## src/rtl/riscv_m_pkg.sv

```systemverilog
// Shared RV32M definitions: funct3 encodings, multiply/divide FSM state type, XLEN.
// Latency: n/a (declarations only).
// Backpressure: n/a.
// Contents: XLEN, F3_MUL..F3_REMU, state_t {IDLE, CALC, FIX, DONE}, operand signedness helpers.
package riscv_m_pkg;

  localparam int XLEN = 32;

  localparam logic [2:0] F3_MUL    = 3'b000;
  localparam logic [2:0] F3_MULH   = 3'b001;
  localparam logic [2:0] F3_MULHSU = 3'b010;
  localparam logic [2:0] F3_MULHU  = 3'b011;
  localparam logic [2:0] F3_DIV    = 3'b100;
  localparam logic [2:0] F3_DIVU   = 3'b101;
  localparam logic [2:0] F3_REM    = 3'b110;
  localparam logic [2:0] F3_REMU   = 3'b111;

  typedef enum logic [1:0] {
    IDLE = 2'd0,
    CALC = 2'd1,
    FIX  = 2'd2,
    DONE = 2'd3
  } state_t;

  // MUL is treated as unsigned: the low product word is the same either way.
  function automatic logic isSignedA(input logic [2:0] f);
    return (f == F3_MULH) || (f == F3_MULHSU) || (f == F3_DIV) || (f == F3_REM);
  endfunction

  function automatic logic isSignedB(input logic [2:0] f);
    return (f == F3_MULH) || (f == F3_DIV) || (f == F3_REM);
  endfunction

endpackage

```

## src/rtl/muldiv_signfix.sv

```systemverilog
// Sign correction and result selection for the iterative multiply/divide unit.
// Latency: combinational.
// Backpressure: none; consumed in the FIX state of mul_div_unit.
// Ports: iFunct3 op, iRaw {remainder,quotient} or 64-bit product of magnitudes,
//        iSignA/iSignB latched operand signs, iDivZero/iOverflow special cases, oResult.
// Config: MULDIV_DIV_EN enables the divide/remainder results; otherwise those ops return 0.
module muldiv_signfix
  import riscv_m_pkg::*;
(
  input  logic [2:0]        iFunct3,
  input  logic [2*XLEN-1:0] iRaw,
  input  logic              iSignA,
  input  logic              iSignB,
  input  logic              iDivZero,
  input  logic              iOverflow,
  output logic [XLEN-1:0]   oResult
);

  logic [2*XLEN-1:0] prodFixed;

`ifdef MULDIV_DIV_EN
  logic [XLEN-1:0] quoFixed;
  logic [XLEN-1:0] remFixed;
`else
  logic unusedDivFlags;
  assign unusedDivFlags = iDivZero ^ iOverflow;
`endif

  always_comb begin
    prodFixed = (iSignA ^ iSignB) ? -iRaw : iRaw;
    oResult   = '0;
`ifdef MULDIV_DIV_EN
    // Quotient lives in the low word, remainder in the high word.
    quoFixed  = (iSignA ^ iSignB) ? -iRaw[XLEN-1:0] : iRaw[XLEN-1:0];
    remFixed  = iSignA ? -iRaw[2*XLEN-1:XLEN] : iRaw[2*XLEN-1:XLEN];
`endif
    case (iFunct3)
      F3_MUL:                        oResult = prodFixed[XLEN-1:0];
      F3_MULH, F3_MULHSU, F3_MULHU:  oResult = prodFixed[2*XLEN-1:XLEN];
`ifdef MULDIV_DIV_EN
      F3_DIV, F3_DIVU: begin
        if (iDivZero)       oResult = '1;
        else if (iOverflow) oResult = {1'b1, {(XLEN-1){1'b0}}};
        else                oResult = quoFixed;
      end
      // Divide by zero leaves |A| in the remainder, and the dividend-sign
      // correction turns it back into A, so only overflow needs forcing.
      F3_REM, F3_REMU: begin
        if (iOverflow) oResult = '0;
        else           oResult = remFixed;
      end
`endif
      default: oResult = '0;
    endcase
  end

endmodule

```

## src/rtl/mul_div_unit.sv

```systemverilog
// Iterative RV32M multiply/divide: radix-2 shift-add multiply, restoring divide.
// Latency: fixed 34 cycles start-to-done (32 iterations + FIX + DONE); throughput 1 op / 34 cycles.
// Backpressure: none; iStart is only accepted in IDLE or DONE and ignored while oBusy.
// Ports: iCLK, iRST (async, active-high), iStart, iFunct3, iOperandA, iOperandB,
//        oResult (held until next accepted start), oBusy, oDone (1-cycle pulse).
// Config: define MULDIV_DIV_EN for the divide/remainder datapath; without it, div ops return 0.
module mul_div_unit
  import riscv_m_pkg::*;
(
  input  logic              iCLK,
  input  logic              iRST,
  input  logic              iStart,
  input  logic [2:0]        iFunct3,
  input  logic [XLEN-1:0]   iOperandA,
  input  logic [XLEN-1:0]   iOperandB,
  output logic [XLEN-1:0]   oResult,
  output logic              oBusy,
  output logic              oDone
);

  state_t            state, nextState;
  logic [4:0]        count;
  logic [2*XLEN-1:0] acc;        // product, or {remainder, quotient}
  logic [XLEN-1:0]   opReg;      // |A| multiplicand, or |B| divisor
  logic [2:0]        opFunct3;
  logic              signA, signB;
  logic              divZero, overflow;
  logic              accept;
  logic              aSigned, bSigned;
  logic [XLEN-1:0]   absA, absB;
  logic [XLEN:0]     mulSum;
  logic [2*XLEN-1:0] mulNext;
  logic [XLEN-1:0]   fixResult;

  assign accept  = iStart && ((state == IDLE) || (state == DONE));
  assign aSigned = isSignedA(iFunct3);
  assign bSigned = isSignedB(iFunct3);
  assign absA    = (aSigned && iOperandA[XLEN-1]) ? -iOperandA : iOperandA;
  assign absB    = (bSigned && iOperandB[XLEN-1]) ? -iOperandB : iOperandB;

  // Multiplier sits in the low word and is consumed LSB first while partial
  // sums shift in from the top.
  assign mulSum  = {1'b0, acc[2*XLEN-1:XLEN]} + {1'b0, (acc[0] ? opReg : '0)};
  assign mulNext = {mulSum, acc[XLEN-1:1]};

`ifdef MULDIV_DIV_EN
  logic [XLEN:0]     divShift, divDiff;
  logic [2*XLEN-1:0] divNext;
  logic              divZeroIn, overflowIn;

  // A set borrow bit means the trial subtract failed: keep the shifted remainder.
  assign divShift   = acc[2*XLEN-1:XLEN-1];
  assign divDiff    = divShift - {1'b0, opReg};
  assign divNext    = divDiff[XLEN] ? {divShift[XLEN-1:0], acc[XLEN-2:0], 1'b0}
                                    : {divDiff[XLEN-1:0],  acc[XLEN-2:0], 1'b1};
  assign divZeroIn  = (iOperandB == '0);
  assign overflowIn = ((iFunct3 == F3_DIV) || (iFunct3 == F3_REM)) &&
                      (iOperandA == {1'b1, {(XLEN-1){1'b0}}}) && (iOperandB == '1);
`endif

  always_ff @(posedge iCLK or posedge iRST) begin
    if (iRST) state <= IDLE;
    else      state <= nextState;
  end

  always_comb begin
    nextState = state;
    oBusy     = 1'b0;
    oDone     = 1'b0;
    case (state)
      IDLE: if (iStart) nextState = CALC;
      CALC: begin
        oBusy = 1'b1;
        if (count == 5'd0) nextState = FIX;
      end
      FIX: begin
        oBusy     = 1'b1;
        nextState = DONE;
      end
      DONE: begin
        oDone     = 1'b1;
        nextState = iStart ? CALC : IDLE;
      end
      default: nextState = IDLE;
    endcase
  end

  always_ff @(posedge iCLK or posedge iRST) begin
    if (iRST) begin
      count    <= '0;
      acc      <= '0;
      opReg    <= '0;
      opFunct3 <= '0;
      signA    <= 1'b0;
      signB    <= 1'b0;
      divZero  <= 1'b0;
      overflow <= 1'b0;
      oResult  <= '0;
    end else if (accept) begin
      count    <= 5'd31;
      opFunct3 <= iFunct3;
      signA    <= aSigned & iOperandA[XLEN-1];
      signB    <= bSigned & iOperandB[XLEN-1];
      acc      <= {{XLEN{1'b0}}, (iFunct3[2] ? absA : absB)};
      opReg    <= iFunct3[2] ? absB : absA;
`ifdef MULDIV_DIV_EN
      divZero  <= divZeroIn;
      overflow <= overflowIn;
`endif
    end else if (state == CALC) begin
`ifdef MULDIV_DIV_EN
      acc <= opFunct3[2] ? divNext : mulNext;
`else
      acc <= mulNext;
`endif
      if (count != 5'd0) count <= count - 5'd1;
    end else if (state == FIX) begin
      oResult <= fixResult;
    end
  end

  muldiv_signfix uSignFix (
    .iFunct3   (opFunct3),
    .iRaw      (acc),
    .iSignA    (signA),
    .iSignB    (signB),
    .iDivZero  (divZero),
    .iOverflow (overflow),
    .oResult   (fixResult)
  );

endmodule
```

## config.mk

```make
export PLATFORM = ihp-sg13g2
export DESIGN_NAME = mul_div_unit
export DESIGN_NICKNAME = d
export VERILOG_FILES = /design/src/rtl/riscv_m_pkg.sv /design/src/rtl/muldiv_signfix.sv /design/src/rtl/mul_div_unit.sv
export SDC_FILE = /design/constraint.sdc
export NUM_CORES = 1
export LEC_CHECK = 0
export BUFFER_PORTS_ARGS = -buffer_cell sg13g2_buf_2
export CORE_UTILIZATION = 45
export CTS_BUF_LIST = sg13g2_buf_4
export DETAILED_ROUTE_END_ITERATION = 8
export HOLD_SLACK_MARGIN = 0.08
export SKIP_LAST_GASP = 1
export SYNTH_ARGS = -nofsm -noshare
export SYNTH_HDL_FRONTEND = slang
export SYNTH_SLANG_ARGS = --single-unit
```

## constraint.sdc

```tcl
create_clock -name iCLK -period 3 [get_ports iCLK]
set_input_delay 0 -clock iCLK [delete_from_list [all_inputs] [get_ports iCLK]]
set_output_delay 0 -clock iCLK [all_outputs]
set_load 0.05 [all_outputs]
```

==> reports/metrics.cfg, run 1 <==
[outcome]
status=finished, violations left
failed_checks=fanout limit

[hold_path]
min_path_type=in2async

[critical_path]
slowest_stage=dlygate4sd3_1
r2r_start=acc[0]$_DFFE_PP0P_
crit_fanout=6
crit_chain=dlygate4sd3_1, buf_2, nor4_2, and4_1, nand3b_1, nor4_2, nand2b_1, nor3_2, nand3b_1, o21ai_1, xor2_1, dlygate4sd3_1, o21ai_1, dlygate4sd3_1
worst_setup_path_start_kind=primary input
crit_path_end_kind=flop
cp.arrival_ns=3.08
reg2reg_slack_ns=0.42
worst_path_largest_cell_delay_ns=0.39
crit_top_cell=dlygate4sd3_1
timing.rr.end=oResult[21]$_DFFE_PP0P_
critPathTopFamily=simple AND/OR/NAND/NOR gates
reg2regPathDepth=12
worst-path-buf-inv=4
critPathKind=in2reg
worstPathRequired_ns=3.27

[global_routing]
grt_max_degree=17
track_usage_pct=10.7
antenna_found_initial=0
gr-total-overflow=0
grt_pass1_wl_um=81200
grt_pass1_vias=12200

[pwr]
switching_share_pct=39.9
internal_power_uw=6440
p_seq_share_pct=41.2
vdd_ir_drop_max_mv=15.4
p_leak_uw=1.53
power-per-cell-area_nw_per_um2=432
clkPwrFrac_pct=10.7
p_comb_share_pct=48.1
power.switching_uw=4280
finalPower_uw=10700

[sta]
final-setup-viol-count=0
setup_tns_ns=0
hold_viol=0
finalMaxSlewViolations=0
period_share_pct=93.7
maxSlewHeadroom_pct=78.1
tightest_slew_ns=0.548
fin_skew_ns=0.0129
max_freq_mhz=356
drv_fanout=1
rsz0062_at_grt=false
fin_crit_ns=2.81

[yosys]
synth_area_um2=21500
synthTopCellsByArea=dfrbpq_1 32%, o21ai_1 8.7%, xnor2_1 8.3%
yosysTopAreaCell=dfrbpq_1
synth_xor_xnor_area_share_pct=12.6
synthSimpleGateAreaFrac_pct=25.2
ys.flop_type=dfrbpq_1
ys_seq_area_share_pct=31.9
avgSynthCellArea_um2=12.9
yosys_warnings=1
yosysTopAreaCellShare_pct=31.9
synth-seq-cells=140
synth_compound_area_share_pct=19.2
ys_types=33
synth_cells=1668
synth_mux_area_share_pct=1.69
synth_commonest_cells=207 x o21ai_1, 202 x buf_1, 180 x nand2_1, 140 x dfrbpq_1, 136 x nor2_1
yosysMostFrequentCell=o21ai_1
synth_comb_area_leader=simple AND/OR/NAND/NOR gates
synth.net_count=1738

[die]
rows=57
n_tap_cell=0
start_util_pct=45.7
io_pins=104
die_w_um=254
dieArea_um2=64400
core_area_um2=47100
die_h_um=254

[final_layout]
drive_gt1_share_pct=8.50
diodes=0
final_nets=1966
areaGrowthSynthToFinish_pct=15.2

[clock_tree]
clkTransAtPathRegs_ns=0.04
clock-sinks=140
cts_resized=0
clock_latency_ns=0.39
clock-root-buffer=buf_4
clockBufferDepth=3
numCtsBuffers=49
cts_htree_levels=5
cts_tree=done

[placement]
portBuffers=103
gp_congestion=0.526
dp_hpwl_um=40800

[drt]
vias=12300
drt_iter0_markers=995
drcViolationCount=0
drt_pre_antenna_iters=5
routedWlPerCell_um=27.5
wl_um=52300
drt-vias-per-instance=6.46
ant_nets=0

[flow_run]
drv_cap=0

-- metrics by stage --
step,utilization (%),area [µm²],setup WS [ns],cells,hold WS (ns)
finish,52.7,24800,0.189,1906,0.0994
global route,52.7,24800,0.0250,1906,0.101
CTS,52.6,24800,0.169,1903,0.0883
detailed placement,46.6,21900,0.485,1715,0.233
global placement,46.6,21900,0.597,1715,0.213
floorplan,-,21500,0.403,1668,0.131
-- logic make-up (layout without fill, tap and decap cells) --
kind of cell	after synthesis	after routing
XOR/XNOR	187	187
buffers and inverters	274	512
flip-flops	140	140
multiplexers	20	20
AND/OR/NAND/NOR	624	624
AO/OA/AOI/OAI	423	423
-- cells in the final DEF, fill, tap and decap left out, types with 22 or more instances in the layout --
cell type / instances
dfrbpq_1: 140
xor2_1: 64
buf_4: 49
buf_2: 104
a21oi_1: 106
inv_1: 64
a221oi_1: 22
nor2_1: 136
a22oi_1: 74
nand3_1: 75
and2_1: 36
dlygate4sd3_1: 127
buf_1: 168
xnor2_1: 123
o21ai_1: 207
nand4_1: 26
nor3_1: 43
nor2b_1: 24
nand2_1: 180
-- what timing repair did --
item	CTS	global route
setup buffers	0	3
hold endpoints to repair	72	0
hold buffers	127	0
setup endpoints to repair	0	1
-- power by group through the flow --
stage | clock network [µW] | logic (µW) | registers [µW]
after floorplan | 0 | 3860 | 4170
after global placement | 0 | 4770 | 4430
after detailed placement | 0 | 4830 | 4450
after CTS | 1140 | 5090 | 4420
after global routing | 1240 | 5690 | 4520
final | 1140 | 5160 | 4420
-- state kept, by name (all words and copies together) (netlist names) --
name,cells
state,2
acc,64
count,5
opFunct3,3
signB,1
signA,1
opReg,32
oResult,32
-- area by class of cell --
type | instances | area [µm²]
clock buffer | 49 | 711
clock inverter | 12 | 65.3
fill | 2742 | 22300
inverter | 52 | 283
multi-input combinational | 1254 | 12600
sequential | 140 | 6860
timing repair buffer | 399 | 4240
-- how the worst max path moves through the flow --
stage | slack, ns | start | cells past startpoint | end
detailed placement | 0.48 | acc[0]$_DFFE_PP0P_ | 12 | oResult[21]$_DFFE_PP0P_
floorplan | 0.40 | iRST | 1 | acc[0]$_DFFE_PP0P_
global placement | 0.60 | acc[0]$_DFFE_PP0P_ | 12 | oResult[21]$_DFFE_PP0P_
finish | 0.19 | iOperandB[1] | 14 | acc[30]$_DFFE_PP0P_
CTS | 0.17 | iOperandA[0] | 14 | opReg[29]$_DFFE_PP0P_
global route | 0.02 | iOperandB[1] | 14 | acc[30]$_DFFE_PP0P_
-- routing by layer --
metal	routed length, µm	GRT usage (%)	vias up
Metal4	2730	0.249	9
Metal3	23800	17.2	440
Metal1	-	-	6208
Metal5	98	0	-
Metal2	25700	26.1	5652
-- worst register-to-register path, stage by stage (launching register included) --
cell      delay (ns)
dfrbpq_1        0.23
or4_1           0.27
nor4_2          0.16
nand4_1         0.31
nor4_2          0.23
nand4_1         0.26
nor3_2          0.19
and2_1          0.17
buf_1           0.20
a21oi_1         0.12
xor2_1          0.12
a22oi_1         0.12
a21oi_1         0.08
No activity file was read; power rests on OpenSTA's default activity.
==> run 2, diff against run 1 <==
--- a/config.mk
+++ b/config.mk
@@ -6,10 +6,12 @@
 export NUM_CORES = 1
 export LEC_CHECK = 0
 export BUFFER_PORTS_ARGS = -buffer_cell sg13g2_buf_2
-export CORE_UTILIZATION = 45
+export CORE_UTILIZATION = 63
 export CTS_BUF_LIST = sg13g2_buf_4
 export DETAILED_ROUTE_END_ITERATION = 8
+export GPL_TIMING_DRIVEN = 0
 export HOLD_SLACK_MARGIN = 0.08
+export PLACE_DENSITY = 0.84
 export SKIP_LAST_GASP = 1
 export SYNTH_ARGS = -nofsm -noshare
 export SYNTH_HDL_FRONTEND = slang
==> run 2 against run 1 <==
Against the previous run: maximum frequency shrank 6.3%; combinational power up 27%; largest cell class unchanged; largest power group unchanged; worst setup slack worse by 0.19 ns; first-iteration DRC count rose by 90%; critical path type unchanged; cell count up 8.6%; core utilization rose by 25 points; count of clock-buffer cells in the layout did not move; sequential share of layout area shrank 1.4 points; the run ends with fanout limit, setup timing unresolved.
==> reports/metrics.cfg, run 2 (same netlist as run 1, synthesis figures left out) <==
[outcome]
status=finished, violations left
failed_checks=fanout limit, setup timing

[critical_path]
critPathKind=in2reg
reg2regPathDepth=18  ; +6
worst_setup_path_start_kind=primary input
cp.arrival_ns=3.29  ; +0.21 ns
crit_path_end_kind=flop
crit_fanout=4  ; -2
r2r_start=acc[0]$_DFFE_PP0P_
timing.rr.end=acc[31]$_DFFE_PP0P_
reg2reg_slack_ns=0.09  ; -0.33 ns
worstPathRequired_ns=3.29  ; +0.02 ns

[final_layout]
final_common_cell=buf_1
final_cells=2070  ; +8.6%
layout_common_cells=322 x buf_1, 207 x o21ai_1, 179 x nand2_1, 140 x dfrbpq_1, 136 x nor2_1
drive_gt1_share_pct=8.79  ; +0.29 points
fillers=1338  ; -51%
regMostFlops=acc
top_regs=acc (64), oResult (32), opReg (32)
final_nets=2130  ; +8.3%
diodes=0  ; unchanged
areaGrowthSynthToFinish_pct=21.2
fin_area_um2=26100  ; +5.2%
largest_reg_flops=64  ; unchanged

[global_routing]
grt_max_degree=17  ; unchanged
grt_pass1_vias=13700  ; +13%
grt_pass1_wl_um=102000  ; +25%
track_usage_pct=18.5  ; +7.8 points
antenna_found_initial=0  ; unchanged
gr-total-overflow=0  ; unchanged

[placement]
post-place-cells=1886  ; +10%
gp_congestion=0.591  ; +12%
portBuffers=92  ; -11%
dp_hpwl_um=48000  ; +18%
placed_area_um2=23300  ; +6.2%

[pwr]
finalPower_uw=11700  ; +9.6%
vdd_ir_drop_max_mv=6.11  ; -60%
p_leak_uw=0.667  ; -56%
power-per-cell-area_nw_per_um2=450  ; +4.1%

[die]
core_area_um2=33400  ; -29%
die_h_um=220  ; -13%
io_pins=104  ; unchanged
dieArea_um2=48300  ; -25%
die_w_um=220  ; -13%
n_tap_cell=0  ; unchanged
start_util_pct=64.4  ; +19 points
rows=48  ; -16%

[clock_tree]
cts_htree_levels=5  ; unchanged
clkTransAtPathRegs_ns=0.05  ; about the same
clockBufferDepth=3  ; unchanged
clock-root-buffer=buf_4
clock_latency_ns=0.41  ; +0.02 ns
numCtsBuffers=49  ; unchanged
clock-sinks=140  ; unchanged
cts_tree=done

[drt]
ant_nets=0  ; unchanged
routedWlPerCell_um=34.6  ; +26%
vias=15200  ; +23%
drt-vias-per-instance=7.34  ; +14%
drcViolationCount=0  ; unchanged
drt_iter0_markers=1889  ; +90%
drt_pre_antenna_iters=5  ; unchanged
wl_um=71600  ; +37%

[sta]
final-setup-viol-count=1  ; +1
maxSlewHeadroom_pct=80.8  ; +2.7 points
period_share_pct=100  ; +6.3 points
drv_fanout=1  ; unchanged
rsz0062_at_grt=true
fin_crit_ns=3.00  ; +0.190 ns
max_freq_mhz=333  ; -6.3%
tightest_slew_ns=0.481  ; -0.0667 ns
hold_viol=0  ; unchanged
setup_tns_ns=-0.00121  ; -0.00121 ns
holdWs_ns=0.124  ; +0.0250 ns
setup_ws_ns=-0.00121  ; -0.190 ns
fin_skew_ns=0.0258  ; +0.0128 ns
finalMaxSlewViolations=0  ; unchanged

[hold_path]
min_path_type=in2async

[flow_run]
drv_cap=0  ; unchanged

[run 2: cell types whose count changed in the layout (fill, tap and decap cells not counted), moves of 3 or more]
cell / previous run / this run
buf_1: 168 / 322
buf_2: 104 / 110
buf_4: 49 / 56
dlygate4sd3_1: 127 / 120
buf_8: 0 / 3
[run 2: layer usage]
metal	vias to the layer above	part of all wire [%]	wire length, µm	GRT usage (%)
Metal4	58	20	14200	4.69
Metal5	-	0.30	212	0
Metal2	6903	40	28900	45.9
Metal3	1687	40	28300	26.1
Metal1	6552	-	-	-
[run 2: area by class of cell]
cell class                 instances  area [µm²]  share of cell area, %
multi-input combinational       1254       12700                   48.5
clock buffer                      49         711                   2.73
sequential                       140        6860                   26.3
inverter                          52         283                   1.08
timing repair buffer             341        3760                   14.4
buffer                           222        1750                   6.70
clock inverter                    12        65.3                  0.250
[run 2: through the flow]
| step | worst slack [ns] | util, % |
|---|---|---|
| after floorplan | 0.403 | - |
| after global placement | -0.567 | 66.9 |
| after detailed placement | -0.723 | 69.6 |
| after CTS | 0.0236 | 77.8 |
| after global routing | -0.0574 | 78.0 |
| final | -0.00121 | 78.0 |
[run 2: power breakdown]
part | total, µW | switching, µW | internal [µW]
logic | 6560 | 4150 | 2410
registers | 3990 | 269 | 3720
clock network | 1190 | 582 | 609
total | 11700 | 5000 | 6740
[run 2: worst max-delay path, cell delays in order]
cell           delay [ns]
dlygate4sd3_1        0.38
buf_2                0.11
nor4_2               0.21
and4_1               0.20
buf_1                0.11
nand3b_1             0.09
buf_1                0.13
nor4_2               0.25
nor2b_1              0.26
and2_1               0.15
buf_1                0.12
a21oi_1              0.10
xor2_1               0.11
dlygate4sd3_1        0.42
a221oi_1             0.18
dlygate4sd3_1        0.43
inv_1                0.04
[run 2: how the worst max path moves through the flow]
stage                                  start                     to  slack [ns]  depth (start not counted)
after floorplan                         iRST     acc[0]$_DFFE_PP0P_        0.40                          1
after global placement                  iRST    acc[35]$_DFFE_PP0P_       -0.57                          2
after detailed placement  acc[0]$_DFFE_PP0P_    acc[31]$_DFFE_PP0P_       -0.72                         18
after CTS                 acc[0]$_DFFE_PP0P_    acc[31]$_DFFE_PP0P_        0.02                         18
after global routing            iOperandB[2]    acc[30]$_DFFE_PP0P_       -0.06                         17
final                           iOperandB[2]  opReg[20]$_DFFE_PP0P_      -0.001                         17
[run 2: what timing repair did]
action,in CTS,in global routing
hold buffers,120,0
endpoints found under the setup margin,24,11
endpoints found under the hold margin,67,0
setup buffers,0,3
gates resized for setup,9,7
pin swaps,0,5
==> run 3, diff against run 2 <==
--- a/config.mk
+++ b/config.mk
@@ -12,6 +12,7 @@
 export GPL_TIMING_DRIVEN = 0
 export HOLD_SLACK_MARGIN = 0.08
 export PLACE_DENSITY = 0.84
+export SETUP_SLACK_MARGIN = 0.2
 export SKIP_LAST_GASP = 1
 export SYNTH_ARGS = -nofsm -noshare
 export SYNTH_HDL_FRONTEND = slang
==> run 3 against run 2 <==
Against the previous run: the run ends with fanout limit unresolved; critical path depth down 1; power is 0.35% lower; design area up 0.27%; flip-flop and latch count unchanged; register-to-register slack improved by 0.23 ns; maximum frequency is 5.7% higher; count of clock-buffer cells in the layout stayed put; cell count rose by 0.19%; via count rose by 0.37%; sequential share of layout area shrank 0.071 points; hold slack improved by 0.0062 ns.
==> reports/metrics.cfg, run 3 (same netlist as run 1, synthesis figures left out) <==
[hold_path]
min_path_type=in2async

[critical_path]
slowest_stage=dlygate4sd3_1
crit_fanout=6  ; +2
crit_chain=dlygate4sd3_1, buf_2, nor4_2, and4_1, buf_2, nand3b_1, buf_2, or4_1, buf_1, or4_1, nor2_2, a21oi_1, xnor2_1, dlygate4sd3_1, a221oi_1, dlygate4sd3_1
worst_path_largest_cell_delay_ns=0.42  ; about the same
cp.arrival_ns=3.12  ; -0.17 ns
critPathKind=in2reg
critPathTopFamily=buffers and inverters
worst-path-buf-inv=7  ; -1
worstPathRequired_ns=3.28  ; about the same
worst_setup_path_start_kind=primary input
crit_path_end_kind=flop

[placement]
portBuffers=92  ; unchanged
gp_congestion=0.591  ; unchanged
dp_hpwl_um=48000  ; unchanged
placed_area_um2=23300  ; unchanged

[final_layout]
areaGrowthSynthToFinish_pct=21.5
final_nets=2134  ; +0.19%
final_common_cell=buf_1
top_regs=acc (64), oResult (32), opReg (32)
fin_area_um2=26200  ; +0.27%
final_util_pct=78.2  ; +0.21 points
regMostFlops=acc
largest_reg_flops=64  ; unchanged
layout_common_cells=322 x buf_1, 207 x o21ai_1, 179 x nand2_1, 140 x dfrbpq_1, 136 x nor2_1
fillers=1320  ; -1.3%
diodes=0  ; unchanged
drive_gt1_share_pct=9.35  ; +0.56 points

[drt]
wl_um=70800  ; -1.2%
drt_iter0_markers=1871  ; -0.95%
ant_nets=0  ; unchanged
routedWlPerCell_um=34.1  ; -1.4%
wl_metal3_um=28200  ; -0.56%
drt_pre_antenna_iters=5  ; unchanged
metal2_length_um=28700  ; -0.92%
drcViolationCount=0  ; unchanged
vias=15300  ; +0.37%
dr_wl_metal4_um=13600  ; -3.9%
drt-vias-per-instance=7.36  ; +0.17%
top_layer=Metal5

[die]
core_area_um2=33400  ; unchanged
rows=48  ; unchanged
n_tap_cell=0  ; unchanged
start_util_pct=64.4  ; unchanged
die_h_um=220  ; unchanged
io_pins=104  ; unchanged
dieArea_um2=48300  ; unchanged
die_w_um=220  ; unchanged

[global_routing]
gr-total-overflow=0  ; unchanged
grt_max_degree=17  ; unchanged
grt_pass1_wl_um=102000  ; about the same
track_usage_pct=18.5  ; about the same
antenna_found_initial=0  ; unchanged
grt_pass1_vias=13700  ; +0.0073%

[sta]
hold_viol=0  ; unchanged
maxSlewHeadroom_pct=81.6  ; +0.83 points
tightest_slew_ns=0.460  ; -0.0209 ns
max_freq_mhz=352  ; +5.7%
holdWs_ns=0.131  ; +0.00624 ns
drv_fanout=1  ; unchanged
finalMaxSlewViolations=0  ; unchanged
setup_tns_ns=0  ; +0.00121 ns
fin_crit_ns=2.84  ; -0.162 ns
period_share_pct=94.6  ; -5.4 points
final-setup-viol-count=0  ; -1
rsz0062_at_grt=false
fin_skew_ns=0.0193  ; -0.00646 ns

[outcome]
failed_checks=fanout limit
status=finished, violations left

[clock_tree]
cts_tree=done
cts_htree_levels=5  ; unchanged
clock-root-buffer=buf_4
clock-sinks=140  ; unchanged
clock_latency_ns=0.40  ; about the same
clkTransAtPathRegs_ns=0.05  ; about the same
clockBufferDepth=3  ; unchanged
numCtsBuffers=49  ; unchanged

[pwr]
vdd_ir_drop_max_mv=8.24  ; +35%
p_leak_uw=0.666  ; -0.11%
power-per-cell-area_nw_per_um2=447  ; -0.62%

[flow_run]
drv_cap=0  ; unchanged

## run 3: stage by stage
step / std cells / power, µW / worst slack, ns
3_5_place_dp: 1886 / 9820 / -0.723
6_report: 2074 / 11700 / 0.161
5_1_grt: 2074 / 12200 / 0.120
3_3_place_gp: 1760 / 9370 / -0.567
4_1_cts: 2067 / 11200 / 0.236
2_1_floorplan: 1668 / 8030 / 0.403
## run 3: path summary, 6_finish.rpt
kind | cells after the start | start | endpoint | slack (ns)
hold reg to reg | 2 | oResult[9]$_DFFE_PP0P_ | oResult[9]$_DFFE_PP0P_ | 0.29
min in group iCLK | 4 | iStart | state[0]$_DFFE_PP0P_ | 0.21
max in group asynchronous | 6 | iRST | opReg[11]$_DFFE_PP0P_ | 1.96
setup / recovery | 16 | iOperandA[0] | acc[19]$_DFFE_PP0P_ | 0.16
setup reg to reg | 18 | acc[0]$_DFFE_PP0P_ | acc[31]$_DFFE_PP0P_ | 0.32
hold / removal | 3 | iRST | opReg[30]$_DFFE_PP0P_ | 0.13
## run 3: cell type report
class	instances	area [µm²]	area share, %
repair buffers	345	3800	14.5
clock inverters	12	65.3	0.250
inverters	52	283	1.08
multi-input cells	1254	12700	48.5
clock buffers	49	711	2.72
flip-flops and latches	140	6860	26.2
plain buffers	222	1750	6.71
## run 3: metal layers
metal	track usage, %	vias up
Metal1	-	6556
Metal2	45.9	6964
Metal3	26.1	1673
Metal4	4.66	63
Metal5	0	-
## run 3: power by group
part	total, µW	switching [µW]	internal (µW)
registers	3990	261	3730
logic	6540	4140	2400
clock network	1180	572	609
total	11700	4970	6740
## run 3: worst register-to-register path: stages (launching register included)
cell and delay (ns):
dfrbpq_1 0.22, buf_16 0.10, buf_2 0.10, buf_4 0.14, buf_2 0.11, buf_4 0.13, buf_2 0.11, buf_4 0.13
buf_2 0.12, buf_4 0.15, buf_2 0.14, buf_4 0.15, buf_2 0.13, buf_4 0.15, buf_2 0.15, buf_8 0.11
nand2_1 0.07, xnor2_1 0.16, a221oi_1 0.18
## run 3: repair_timing
item / 4_1_cts / 5_1_grt
hold buffers: 120 / 0
setup endpoints to repair: 31 / 26
setup buffers: 0 / 11
pin swaps: 0 / 11
endpoints found under the hold margin: 67 / 0
gates resized for setup: 16 / 14
